**config.mk**
```make
export PLATFORM = asap7
export DESIGN_NAME = bcd_serial_add_ctrl_flat
export DESIGN_NICKNAME = d
export VERILOG_FILES = /design/src/rtl/bcd_serial_add_ctrl_if.sv /design/src/rtl/bcd_serial_add_ctrl.sv /design/src/flat_wrapper.sv
export SDC_FILE = /design/constraint.sdc
export NUM_CORES = 1
export LEC_CHECK = 0
export ABC_AREA = 1
export BUFFER_PORTS_ARGS = -buffer_cell BUFx2_ASAP7_75t_R
export CAP_MARGIN = 20
export CORE_MARGIN = 2
export CORE_UTILIZATION = 58
export CORNER = WC
export DETAILED_ROUTE_END_ITERATION = 16
export GPL_TIMING_DRIVEN = 1
export HOLD_SLACK_MARGIN = 3.0
export PLACE_DENSITY_LB_ADDON = 0.2
export REMOVE_ABC_BUFFERS = 1
export SLEW_MARGIN = 25
export SYNTH_ARGS = -nofsm -noshare
export SYNTH_HDL_FRONTEND = slang
export SYNTH_SLANG_ARGS = --single-unit
```
**constraint.sdc**
```tcl
# times in ps, capacitances in fF
create_clock -name clk -period 856 [get_ports clk]
set_input_delay 0 -clock clk [delete_from_list [all_inputs] [get_ports clk]]
set_output_delay 0 -clock clk [all_outputs]
set_load 1 [all_outputs]
```
**src/rtl/bcd_serial_add_ctrl_if.sv**
```systemverilog
// Operand/result handshake bundle for the serial BCD adder.
// Producer/consumer side is master, the adder is slave.
interface bcd_serial_add_ctrl_if #(
  parameter int DIGITS = 4
);
  logic                  in_valid;
  logic                  in_ready;
  logic [4*DIGITS-1:0]   a;
  logic [4*DIGITS-1:0]   b;
  logic                  cin;
  logic                  out_valid;
  logic                  out_ready;
  logic [4*DIGITS-1:0]   sum;
  logic                  cout;
  logic                  err;
  logic                  busy;

  modport master (
    output in_valid, a, b, cin, out_ready,
    input  in_ready, out_valid, sum, cout, err, busy
  );

  modport slave (
    input  in_valid, a, b, cin, out_ready,
    output in_ready, out_valid, sum, cout, err, busy
  );
endinterface

```
**src/rtl/bcd_serial_add_ctrl.sv**
```systemverilog
// Multi-digit BCD adder: one shared digit adder, LSD first,
// carry rippled through a register, result on valid/ready.
module bcd_adder (
  input  logic [3:0] a,
  input  logic [3:0] b,
  input  logic       cin,
  output logic [3:0] s,
  output logic       cout
);
  logic [4:0] raw;
  logic [4:0] adj;

  assign raw  = {1'b0, a} + {1'b0, b} + {4'b0, cin};
  assign adj  = raw - 5'd10;
  assign cout = (raw > 5'd9);
  assign s    = cout ? adj[3:0] : raw[3:0];
endmodule

module bcd_serial_add_ctrl #(
  parameter int DIGITS = 4
) (
  input  logic                  clk,
  input  logic                  rst,
  bcd_serial_add_ctrl_if.slave  bus
);
  localparam int IW = (DIGITS > 1) ? $clog2(DIGITS) : 1;
  localparam int W  = 4 * DIGITS;

  typedef enum logic [1:0] {
    IDLE = 2'd0,
    RUN  = 2'd1,
    DONE = 2'd2
  } state_t;

  state_t          state;
  logic [IW-1:0]   idx;
  logic            carry;
  logic [W-1:0]    a_r;
  logic [W-1:0]    b_r;
  logic [W-1:0]    sum_r;
  logic            cout_r;
  logic            err_r;
  logic            ov_r;
  logic            busy_r;

  logic [3:0]      da;
  logic [3:0]      db;
  logic [3:0]      ds;
  logic            dc;
  logic            bad;
  logic            last;

  assign da   = a_r[4*idx +: 4];
  assign db   = b_r[4*idx +: 4];
  assign last = (idx == IW'(DIGITS - 1));

  bcd_adder u_digit (
    .a    (da),
    .b    (db),
    .cin  (carry),
    .s    (ds),
    .cout (dc)
  );

  // Flag any non-BCD nibble on the operands being offered
  always_comb begin
    bad = 1'b0;
    for (int i = 0; i < DIGITS; i++) begin
      if (bus.a[4*i +: 4] > 4'd9 || bus.b[4*i +: 4] > 4'd9)
        bad = 1'b1;
    end
  end

  assign bus.in_ready  = (state == IDLE) && !rst;
  assign bus.out_valid = ov_r;
  assign bus.sum       = sum_r;
  assign bus.cout      = cout_r;
  assign bus.err       = err_r;
  assign bus.busy      = busy_r;

  // Control FSM: accept, one digit per cycle, hold result
  always_ff @(posedge clk or posedge rst) begin
    if (rst) begin
      state  <= IDLE;
      idx    <= '0;
      carry  <= 1'b0;
      a_r    <= '0;
      b_r    <= '0;
      sum_r  <= '0;
      cout_r <= 1'b0;
      err_r  <= 1'b0;
      ov_r   <= 1'b0;
      busy_r <= 1'b0;
    end else begin
      unique case (state)
        IDLE: begin
          if (bus.in_valid) begin
            a_r    <= bus.a;
            b_r    <= bus.b;
            sum_r  <= '0;
            cout_r <= 1'b0;
            idx    <= '0;
            if (bad) begin
              err_r <= 1'b1;
              state <= DONE;
            end else begin
              err_r  <= 1'b0;
              carry  <= bus.cin;
              busy_r <= 1'b1;
              state  <= RUN;
            end
          end
        end
        RUN: begin
          sum_r[4*idx +: 4] <= ds;
          carry             <= dc;
          if (last) begin
            cout_r <= dc;
            busy_r <= 1'b0;
            ov_r   <= 1'b1;
            state  <= DONE;
          end else begin
            idx <= idx + 1'b1;
          end
        end
        DONE: begin
          // Error path enters with ov_r low; raise it one cycle later
          if (!ov_r) begin
            ov_r <= 1'b1;
          end else if (bus.out_ready) begin
            ov_r  <= 1'b0;
            state <= IDLE;
          end
        end
        default: state <= IDLE;
      endcase
    end
  end
endmodule

```
**src/flat_wrapper.sv**
```systemverilog
// flat-port wrapper written by rule: the top's interface ports become plain ports
module bcd_serial_add_ctrl_flat 
#(
  parameter int DIGITS = 4
)
  (clk, rst, bus_in_valid, bus_a, bus_b, bus_cin, bus_out_ready, bus_in_ready, bus_out_valid, bus_sum, bus_cout, bus_err, bus_busy);
  bcd_serial_add_ctrl_if #(.DIGITS(DIGITS)) bus_i ();
  input  logic clk;
  input  logic rst;
  input wire logic [$bits(bus_i.in_valid)-1:0] bus_in_valid;
  input wire logic [$bits(bus_i.a)-1:0] bus_a;
  input wire logic [$bits(bus_i.b)-1:0] bus_b;
  input wire logic [$bits(bus_i.cin)-1:0] bus_cin;
  input wire logic [$bits(bus_i.out_ready)-1:0] bus_out_ready;
  output wire logic [$bits(bus_i.in_ready)-1:0] bus_in_ready;
  output wire logic [$bits(bus_i.out_valid)-1:0] bus_out_valid;
  output wire logic [$bits(bus_i.sum)-1:0] bus_sum;
  output wire logic [$bits(bus_i.cout)-1:0] bus_cout;
  output wire logic [$bits(bus_i.err)-1:0] bus_err;
  output wire logic [$bits(bus_i.busy)-1:0] bus_busy;
  assign bus_i.in_valid = bus_in_valid;
  assign bus_i.a = bus_a;
  assign bus_i.b = bus_b;
  assign bus_i.cin = bus_cin;
  assign bus_i.out_ready = bus_out_ready;
  assign bus_in_ready = bus_i.in_ready;
  assign bus_out_valid = bus_i.out_valid;
  assign bus_sum = bus_i.sum;
  assign bus_cout = bus_i.cout;
  assign bus_err = bus_i.err;
  assign bus_busy = bus_i.busy;
  bcd_serial_add_ctrl #(.DIGITS(DIGITS)) u_core (.clk(clk), .rst(rst), .bus(bus_i));
endmodule
```
==> run_results.csv, run 1 <==
group,metric,value,unit
run_status,result_of_the_run,"completed",
floorplan,num_rows,33,
clock_tree,cts-htree-levels,3,
timing,unrepaired_setup_endpoints_after_global_routing,"false",
floorplan,die-area,173,um^2
critical_path,type_of_the_worst_setup_path,"reg -> reg",
drt,wl_m4,122,um
logic_synthesis,netlist_top_cells_count,"INVx1, DFFASRHQNx1, NOR2x1",
layout,layout-area-overhead-vs-synth,35.4,%
logic_synthesis,netlist_instances,355,
critical_path,critPathCaptureType,"register",
timing,relSlewSlack,26.7,%
logic_synthesis,ys_dominant_reg_cell,"DFFASRHQNx1",
critical_path,critPathLaunchType,"register",
logic_synthesis,yosys_top_cell_area_share,44.6,%
logic_synthesis,synth_most_common_cell,"INVx1",
drt,final_antenna_net_count,0,
drt,topRoutingLayerUsed,"M5",
timing,finalHoldViolations,0,
critical_path,worst_path_largest_cell_delay,129,ps
timing,period_needed,794,ps
clock_tree,clock_path_buffers,2,
floorplan,dieWidth,13.1,um
logic_synthesis,syn_area,48.5,um^2
logic_synthesis,ys_async_sr_fraction,100,%
clock_tree,number_of_buffers_created_by_cts,9,
power,switchingPower,0.167,mW
drt,drtIter0Drc,129,
logic_synthesis,main_combinational_cell_family_by_area_after_synthesis,"compound AO/OA/AOI/OAI gates",
drt,avgRoutedWirePerCell,1.76,um
critical_path,reg2reg_slack,62,ps
critical_path,cp_slowest_cell,"DFFASRHQNx1",
timing,timing.final.setup_violations,0,
grt,grt_pass1_wl,1850,um
timing,smallest_hold_slack,6.83,ps
clock_tree,ctsRootBufferMaster,"BUFx2",
drt,post_drt_via_cell_ratio,6.14,
power,total_power,0.370,mW
critical_path,crit_arrival,858,ps
critical_path,critical_path_fanouts_max,17,
placed_design,gp_routability_congestion,0.577,
power,power_density,5630,mW/mm^2
power,sequentialPowerShare,26.5,%
logic_synthesis,synthesized_area_fraction_occupied_by_adder_cells,1.26,%
worst_hold_path,holdCritPathClass,"in -> reg",
clock_tree,tritoncts,"done",
placed_design,port_buffers,57,
drt,drc,0,
clock_tree,tritoncts_sink_count,57,
grt,grt_remaining_overflow,0,
worst_hold_path,timing.hold.worst_path_depth,5,
power,comb_power_share,59.7,%
critical_path,worst-r2r-cell-count,14,
placed_design,dpl.hpwl,719,um
logic_synthesis,yosys-top-cells-area,"DFFASRHQNx1, NOR2x1, OAI21x1, AO21x1, NAND2x1",
clock_tree,clock_pin_slew_on_the_worst_setup_and_hold_paths,46,ps
power,clockPowerShare,13.8,%
placed_design,detailed_place.area,55.7,um^2
power,power.share.switching,45.2,%
logic_synthesis,share_of_synthesized_area_occupied_by_flip_flops_and_latches,44.6,%
critical_path,ordered_list_of_cells_on_the_worst_path,"BUFx2 -> INVx5 -> NOR2x1 -> OAI21x1 -> NAND2x1 -> NOR2x1 -> AO21x1 -> OAI21x1 -> FAx1 -> INVx1 -> AOI221x1 -> INVx1 -> NAND2x2 -> OAI21x1",
logic_synthesis,yosys_register_bits,57,
logic_synthesis,yosys.cell_types.count,31,
critical_path,path_common_cell,"OAI21x1",
layout,fin_nets,616,
power,power_leakage,651,nW
timing,timing.final.max_slew_violations,0,
clock_tree,clock_latency,97,ps
floorplan,core_area,80.8,um^2
floorplan,initial_utilization,60.0,%
logic_synthesis,xor_and_xnor_fraction_of_the_mapped_netlist_area,0.331,%
logic_synthesis,synth_compound_gate_area_share,24.5,%
clock_tree,cts-resized-gates,0,
floorplan,number_of_ports_placed_on_the_die_boundary,58,
layout,num_antenna_cells,0,
grt,grt_start_max_net_pins,72,
logic_synthesis,avgSynthCellArea,0.137,um^2
drt,routed_wirelength,1140,um
critical_path,critical_path_required,920,ps
power,internal_power,0.202,mW
grt,first_global_vias,3799,
run,drv_cap,0,
logic_synthesis,synthSimpleGateAreaFrac,20.0,%
drt,total_via_count_after_detailed_routing,3970,
grt,grt_usage,8.06,%
power,vdd.ir_drop.worst,2.42,mV
drt,detail_route.first_pass.iterations,4,
timing,fin_crit_sh,92.8,%
layout,finish.instance_area,65.6,um^2
layout,layout.core_utilization,81.2,%
timing,finalSetupTns,0,ps
logic_synthesis,synth-warning-count,1,
floorplan,floorplan.die.height,13.1,um
logic_synthesis,synth_top_cell_by_area,"DFFASRHQNx1",
timing,tightestPinTransition,235,ps
drt,detailroute.wirelength.m3,605,um
layout,fraction_of_layout_instances_using_a_drive_strength_above_1,37.3,%
timing,fin_worst_skew,8.89,ps
drt,m2_length,374,um
timing,fmax,1.26,GHz
[cell usage in the layout, fill, tap and decap left out, types with 2 or more instances in the layout]
cell,count
AND2x2,5
AND3x1,9
AND4x1,2
AO21x1,39
AO221x1,2
AO32x1,3
AOI21x1,13
AOI221x1,5
BUFx10,4
BUFx2,181
DFFASRHQNx1,57
FAx1,3
INVx1,58
INVx2,2
INVx3,2
NAND2x1,32
NAND2x2,4
NOR2x1,47
NOR2x2,4
OA211x2,5
OA21x2,4
OAI21x1,32
OR3x1,2
TIEHIx1,57
[metal layers]
layer / up-vias / track usage, %
M6: 0 / 0
M4: 43 / 3.06
M3: 281 / 17.2
M1: 1515 / -
M7: - / 0
M2: 2131 / 16.4
M5: 0 / 2.35
[power groups by stage]
stage / registers [mW] / clock network (mW) / logic, mW
global route: 0.0989 / 0.0528 / 0.231
global placement: 0.0988 / 0 / 0.189
finish: 0.0980 / 0.0509 / 0.221
floorplan: 0.0969 / 0 / 0.171
CTS: 0.0973 / 0.0503 / 0.216
detailed placement: 0.0987 / 0 / 0.192
[registers in the layout, indices dropped and copies added, names as in the netlist, 2 cells and up]
register,cells
u_core.a_r,16
u_core.b_r,16
u_core.bus.sum,16
u_core.idx,2
u_core.state,2
[through the flow]
| step | instances | setup WS (ps) |
|---|---|---|
| finish | 647 | 61.6 |
| global route | 647 | 30.8 |
| CTS | 642 | 73.6 |
| detailed placement | 520 | 78.3 |
| global placement | 520 | 103 |
| floorplan | 392 | 32.0 |
[critical path, delay by kind of cell (launching register included)]
kind	cells	cell delay, ps
and+or+nand+nor	4	137
DFF	1	129
adders and majority gates	1	120
buffers and inverters	4	230
AOI/OAI and AO/OA	5	142
[what timing repair did]
action | 4_1_cts | 5_1_grt
hold buffers | 106 | 5
setup buffers | 0 | 0
endpoints found under the hold margin | 61 | 5
[cell type report]
class,count,area (um^2)
clock buffers,14,1.65
clock inverters,2,0.160
fillers,376,15.2
inverters,62,2.83
multi-input cells,216,22.3
flip-flops and latches,57,21.6
well taps,66,1.92
tie cells,57,2.49
repair buffers,173,12.7
[logic make-up after synthesis]
| kind of cell | count (synthesis) |
|---|---|
| AND/OR/NAND/NOR | 105 |
| XOR/XNOR | 1 |
| AO/OA/AOI/OAI | 107 |
| buffers and inverters | 81 |
| other | 1 |
| adder cells (fa/ha/maj) | 3 |
| flip-flops | 57 |
[path summary, 6_finish.rpt]
| path | start | endpoint |
|---|---|---|
| min in group asynchronous | rst | u_core.bus.out_valid$_DFFE_PP0P_ |
| min | bus_a[0] | u_core.a_r[0]$_DFFE_PP0P_ |
| max | u_core.idx[0]$_DFFE_PP0P_ | u_core.bus.sum[14]$_DFFE_PP0P_ |
| max in group asynchronous | rst | u_core.a_r[10]$_DFFE_PP0P_ |
| min reg2reg | u_core.bus.sum[4]$_DFFE_PP0P_ | u_core.bus.sum[4]$_DFFE_PP0P_ |
| max reg2reg | u_core.idx[0]$_DFFE_PP0P_ | u_core.bus.sum[14]$_DFFE_PP0P_ |
(Power assumes the default switching activity.)
==> inputs of run 2 (changes only) <==
- CTS_BUF_LIST: not set -> BUFx16f_ASAP7_75t_R
- GPL_TIMING_DRIVEN: 1 -> not set
- HOLD_SLACK_MARGIN: 3.0 -> 10.0
==> run_results.csv, run 2 (synthesis gave the netlist of run 1 again) <==
group,metric,value,unit
run_status,result_of_the_run,"completed",
layout,fin_nets,574,
worst_hold_path,holdCritPathClass,"in -> async",
critical_path,type_of_the_worst_setup_path,"reg -> reg",
clock_tree,cts-htree-levels,3,
clock_tree,clock_latency,64,ps
power,vdd.ir_drop.worst,3.07,mV
clock_tree,post_cts_setup_driven_buffer_insertion_count,0,
timing,fmax,1.28,GHz
layout,num_antenna_cells,0,
drt,total_via_count_after_detailed_routing,3608,
floorplan,core_area,80.8,um^2
clock_tree,number_of_buffers_created_by_cts,9,
clock_tree,cts_hold_buf,69,
layout,layout-area-overhead-vs-synth,32.3,%
placed_design,gp_routability_congestion,0.577,
timing,finalHoldViolations,0,
layout,fillers,399,
drt,drtIter0Drc,104,
grt,first_global_vias,3506,
placed_design,dpl.hpwl,719,um
placed_design,detailed_place.area,55.7,um^2
placed_design,port_buffers,57,
timing,unrepaired_setup_endpoints_after_global_routing,"false",
drt,final_antenna_net_count,0,
floorplan,dieWidth,13.1,um
drt,detail_route.first_pass.iterations,4,
clock_tree,ctsRootBufferMaster,"BUFx16f",
clock_tree,clock_pin_slew_on_the_worst_setup_and_hold_paths,14,ps
critical_path,rr_startpoint,"u_core.idx[0]$_DFFE_PP0P_",
layout,multi_input_comb_area,22.3,um^2
power,power_leakage,644,nW
floorplan,initial_utilization,60.0,%
critical_path,critical_path.reg2reg.endpoint,"u_core.bus.sum[10]$_DFFE_PP0P_",
critical_path,reg2reg_slack,76,ps
critical_path,crit_arrival,807,ps
drt,drc,0,
layout,final-seq-area,21.6,um^2
grt,grt_start_max_net_pins,72,
clock_tree,tritoncts_sink_count,57,
power,power_density,5970,mW/mm^2
floorplan,floorplan.die.height,13.1,um
timing,relSlewSlack,27.4,%
drt,wl_m4,99,um
critical_path,critPathCaptureType,"register",
critical_path,cp-startpoint,"u_core.idx[0]$_DFFE_PP0P_",
clock_tree,cts-resized-gates,0,
grt,grt_pass1_wl,1660,um
floorplan,die-area,173,um^2
floorplan,number_of_ports_placed_on_the_die_boundary,58,
clock_tree,clock_path_buffers,2,
grt,grt_usage,7.12,%
critical_path,worst-r2r-cell-count,14,
critical_path,critPathLaunchType,"register",
timing,period_needed,780,ps
grt,grt_remaining_overflow,0,
layout,mostFrequentLayoutCells,"BUFx2, INVx1, DFFASRHQNx1, TIEHIx1, NOR2x1",
layout,fraction_of_layout_instances_using_a_drive_strength_above_1,32.5,%
timing,fin_worst_skew,4.32,ps
layout,most_common_cell_after_layout_fill_and_taps_aside,"BUFx2",
floorplan,num_rows,33,
critical_path,critical_path_fanouts_max,17,
layout,finish.instance_area,64.1,um^2
timing,tightestPinTransition,232,ps
drt,detailroute.wirelength.m3,500,um
drt,routed_wirelength,977,um
critical_path,critical_path_required,883,ps
timing,finalSetupTns,0,ps
run,drv_cap,0,
clock_tree,tritoncts,"done",
drt,post_drt_via_cell_ratio,5.96,
drt,avgRoutedWirePerCell,1.61,um
drt,m2_length,343,um
timing,timing.final.setup_violations,0,
timing,fin_crit_sh,91.1,%
timing,timing.final.max_slew_violations,0,
run 2: changes by cell type in the layout (fill, tap and decap cells not counted), sizes merged:
cell and delta:
INV +5, BUF -47
run 2: metrics by stage:
step,power (mW),util [%],worst slack (ps),cells,hold slack [ps]
CTS,0.382,79.3,77.5,605,19.3
floorplan,0.268,-,32.0,392,10.6
detailed placement,0.291,69.0,78.3,520,36.4
finish,0.382,79.3,76.2,605,18.6
global route,0.397,79.3,38.3,605,20.8
global placement,0.288,69.0,103,520,36.0
run 2: worst max-delay path by stage:
stage,cells after the start,to
finish,14,u_core.bus.sum[10]$_DFFE_PP0P_
global route,14,u_core.bus.sum[6]$_DFFE_PP0P_
CTS,14,u_core.bus.sum[10]$_DFFE_PP0P_
detailed placement,14,u_core.bus.sum[10]$_DFFE_PP0P_
global placement,14,u_core.bus.sum[14]$_DFFE_PP0P_
floorplan,10,u_core.bus.sum[13]$_DFFE_PP0P_
run 2: per-layer routing:
metal / GRT usage [%] / part of all wire, % / vias to the layer above
M1: - / - / 1431
M2: 15.0 / 35 / 1936
M3: 14.7 / 51 / 202
M4: 2.50 / 10 / 39
M5: 2.40 / 3.4 / 0
M6: 0 / 0 / 0
M7: 0 / 0 / -
run 2: worst max-delay path: stages, from the launching register on:
cell and delay (ps):
DFFASRHQNx1 118, BUFx2 103, INVx5 45, NOR2x1 25
OAI21x1 19, NAND2x1 43, NOR2x1 45, AO21x1 43
OAI21x1 25, FAx1 117, INVx1 50, AOI221x1 35
INVx1 29, NAND2x2 24, OAI21x1 21
run 2: final cells by class:
class / count / share of cell area, %
clock buffers: 9 / 4.50
clock inverters: 7 / 0.705
inverters: 62 / 4.41
multi-input cells: 216 / 34.8
flip-flops and latches: 57 / 33.7
well taps: 66 / 3.00
tie cells: 57 / 3.89
repair buffers: 131 / 15.0
run 2: power by group:
part | total [mW] | switching, mW | internal [mW]
clock network | 0.0869 | 0.0287 | 0.0581
logic | 0.197 | 0.118 | 0.0790
registers | 0.0985 | 0.0177 | 0.0806
total | 0.382 | 0.164 | 0.218
==> inputs of run 3 (changes only) <==
- PLACE_DENSITY_LB_ADDON: 0.2 -> 0.15
- RECOVER_POWER: not set -> 50
==> run_results.csv, run 3 (synthesis gave the netlist of run 1 again) <==
group,metric,value,unit
layout,multi_input_comb_area,22.3,um^2
run,drv_cap,0,
clock_tree,clock_pin_slew_on_the_worst_setup_and_hold_paths,14,ps
clock_tree,ctsRootBufferMaster,"BUFx16f",
grt,grt_pass1_wl,1720,um
floorplan,die-area,173,um^2
drt,drtIter0Drc,133,
critical_path,critPathLaunchType,"register",
layout,most_common_cell_after_layout_fill_and_taps_aside,"BUFx2",
floorplan,dieWidth,13.1,um
timing,relSlewSlack,-13.4,%
floorplan,floorplan.die.height,13.1,um
clock_tree,clock_path_buffers,2,
critical_path,reg2reg_slack,74,ps
drt,drc,0,
clock_tree,post_cts_setup_driven_buffer_insertion_count,0,
placed_design,detailed_place.area,55.8,um^2
timing,finalSetupTns,0,ps
run_status,result_of_the_run,"finished with violations",
timing,fin_worst_skew,7.06,ps
critical_path,critical_path_fanouts_max,15,
layout,mostFrequentLayoutCells,"BUFx2, INVx1, DFFASRHQNx1, TIEHIx1, NOR2x1",
critical_path,critPathCaptureType,"register",
drt,post_drt_via_cell_ratio,6.17,
clock_tree,cts-htree-levels,3,
layout,fillers,410,
layout,fraction_of_layout_instances_using_a_drive_strength_above_1,32.2,%
drt,total_via_count_after_detailed_routing,3740,
drt,final_antenna_net_count,0,
grt,first_global_vias,3677,
placed_design,gp_routability_congestion,0.576,
clock_tree,tritoncts_sink_count,57,
clock_tree,cts-resized-gates,0,
timing,fmax,1.28,GHz
clock_tree,number_of_buffers_created_by_cts,9,
timing,timing.final.setup_violations,0,
layout,layout.core_utilization,79.3,%
clock_tree,clock_latency,67,ps
power,vdd.ir_drop.worst,2.87,mV
drt,avgRoutedWirePerCell,1.71,um
grt,grt_start_max_net_pins,49,
timing,finalHoldViolations,0,
grt,grt_usage,7.41,%
drt,detail_route.first_pass.iterations,4,
power,power_density,5990,mW/mm^2
floorplan,number_of_ports_placed_on_the_die_boundary,58,
timing,period_needed,782,ps
layout,final-seq-area,21.6,um^2
placed_design,port_buffers,57,
placed_design,dpl.hpwl,740,um
layout,fin_nets,575,
timing,fin_crit_sh,91.4,%
critical_path,critical_path_required,886,ps
critical_path,type_of_the_worst_setup_path,"reg -> reg",
floorplan,core_area,80.8,um^2
critical_path,crit_arrival,812,ps
worst_hold_path,holdCritPathClass,"in -> reg",
timing,timing.final.max_slew_violations,29,
floorplan,initial_utilization,60.0,%
grt,grt_remaining_overflow,0,
timing,tightestPinTransition,363,ps
power,power_leakage,644,nW
floorplan,num_rows,33,
timing,unrepaired_setup_endpoints_after_global_routing,"false",
layout,finish.instance_area,64.1,um^2
layout,num_antenna_cells,0,
run_status,violated_checks,"slew limit",
layout,layout-area-overhead-vs-synth,32.3,%
clock_tree,tritoncts,"done",
drt,routed_wirelength,1030,um
-- run 3: power by group --
group	internal, mW	leakage, nW	switching [mW]
Sequential	0.0807	123	0.0180
Combinational	0.0790	451	0.118
Clock	0.0583	70.0	0.0298
Total	0.218	644	0.166
-- run 3: worst paths after layout --
check / startpoint / endpoint / depth (start not counted)
hold / removal: bus_in_valid / u_core.state[1]$_DFFE_PP0P_ / 3
max in group asynchronous: rst / u_core.a_r[5]$_DFFE_PP0P_ / 5
hold reg to reg: u_core.bus.busy$_DFFE_PP0P_ / u_core.bus.busy$_DFFE_PP0P_ / 2
min in group asynchronous: rst / u_core.a_r[12]$_DFFE_PP0P_ / 4
setup reg to reg: u_core.idx[0]$_DFFE_PP0P_ / u_core.bus.sum[14]$_DFFE_PP0P_ / 14
setup / recovery: u_core.idx[0]$_DFFE_PP0P_ / u_core.bus.sum[14]$_DFFE_PP0P_ / 14
-- run 3: what timing repair did --
item / CTS / global route
endpoints found under the hold margin: 60 / 0
endpoints found under the setup margin: 0 / 0
hold buffers: 69 / 0
-- run 3: worst max-delay path, stage by stage, from the launching register on --
cell         delay [ps]
DFFASRHQNx1         127
BUFx2               102
INVx5                42
NAND2x2              26
NAND2x1              18
NAND2x1              42
NOR2x1               46
AO21x1               43
OAI21x1              25
FAx1                118
INVx1                48
AOI221x1             34
INVx1                29
NAND2x2              24
OAI21x1              21
-- run 3: routing by layer --
metal  routed length [um]  global-route usage, %  vias up
M1                      -                      -     1433
M2                    366                   15.1     2024
M3                    521                   15.4      231
M4                     92                   2.38       46
M5                     49                   3.06        3
M6                      2                      0        3
M7                      3                  0.198        -
-- run 3: through the flow --
| step | power [mW] | setup WS [ps] | std cells | hold slack (ps) |
|---|---|---|---|---|
| 4_1_cts | 0.383 | 74.5 | 606 | 18.9 |
| 5_1_grt | 0.399 | 29.4 | 606 | 18.9 |
| 3_3_place_gp | 0.288 | 95.9 | 521 | 36.0 |
| 6_report | 0.384 | 73.9 | 606 | 19.6 |
| 3_5_place_dp | 0.291 | 76.6 | 521 | 36.5 |
| 2_1_floorplan | 0.268 | 32.0 | 392 | 10.6 |
-- run 3: area by class of cell --
| class | instances | share of cell area [%] |
|---|---|---|
| flip-flops and latches | 57 | 33.7 |
| inverters | 62 | 4.36 |
| tie cells | 57 | 3.89 |
| repair buffers | 132 | 15.0 |
| well taps | 66 | 3.00 |
| clock inverters | 7 | 0.727 |
| clock buffers | 9 | 4.50 |
| multi-input cells | 216 | 34.8 |
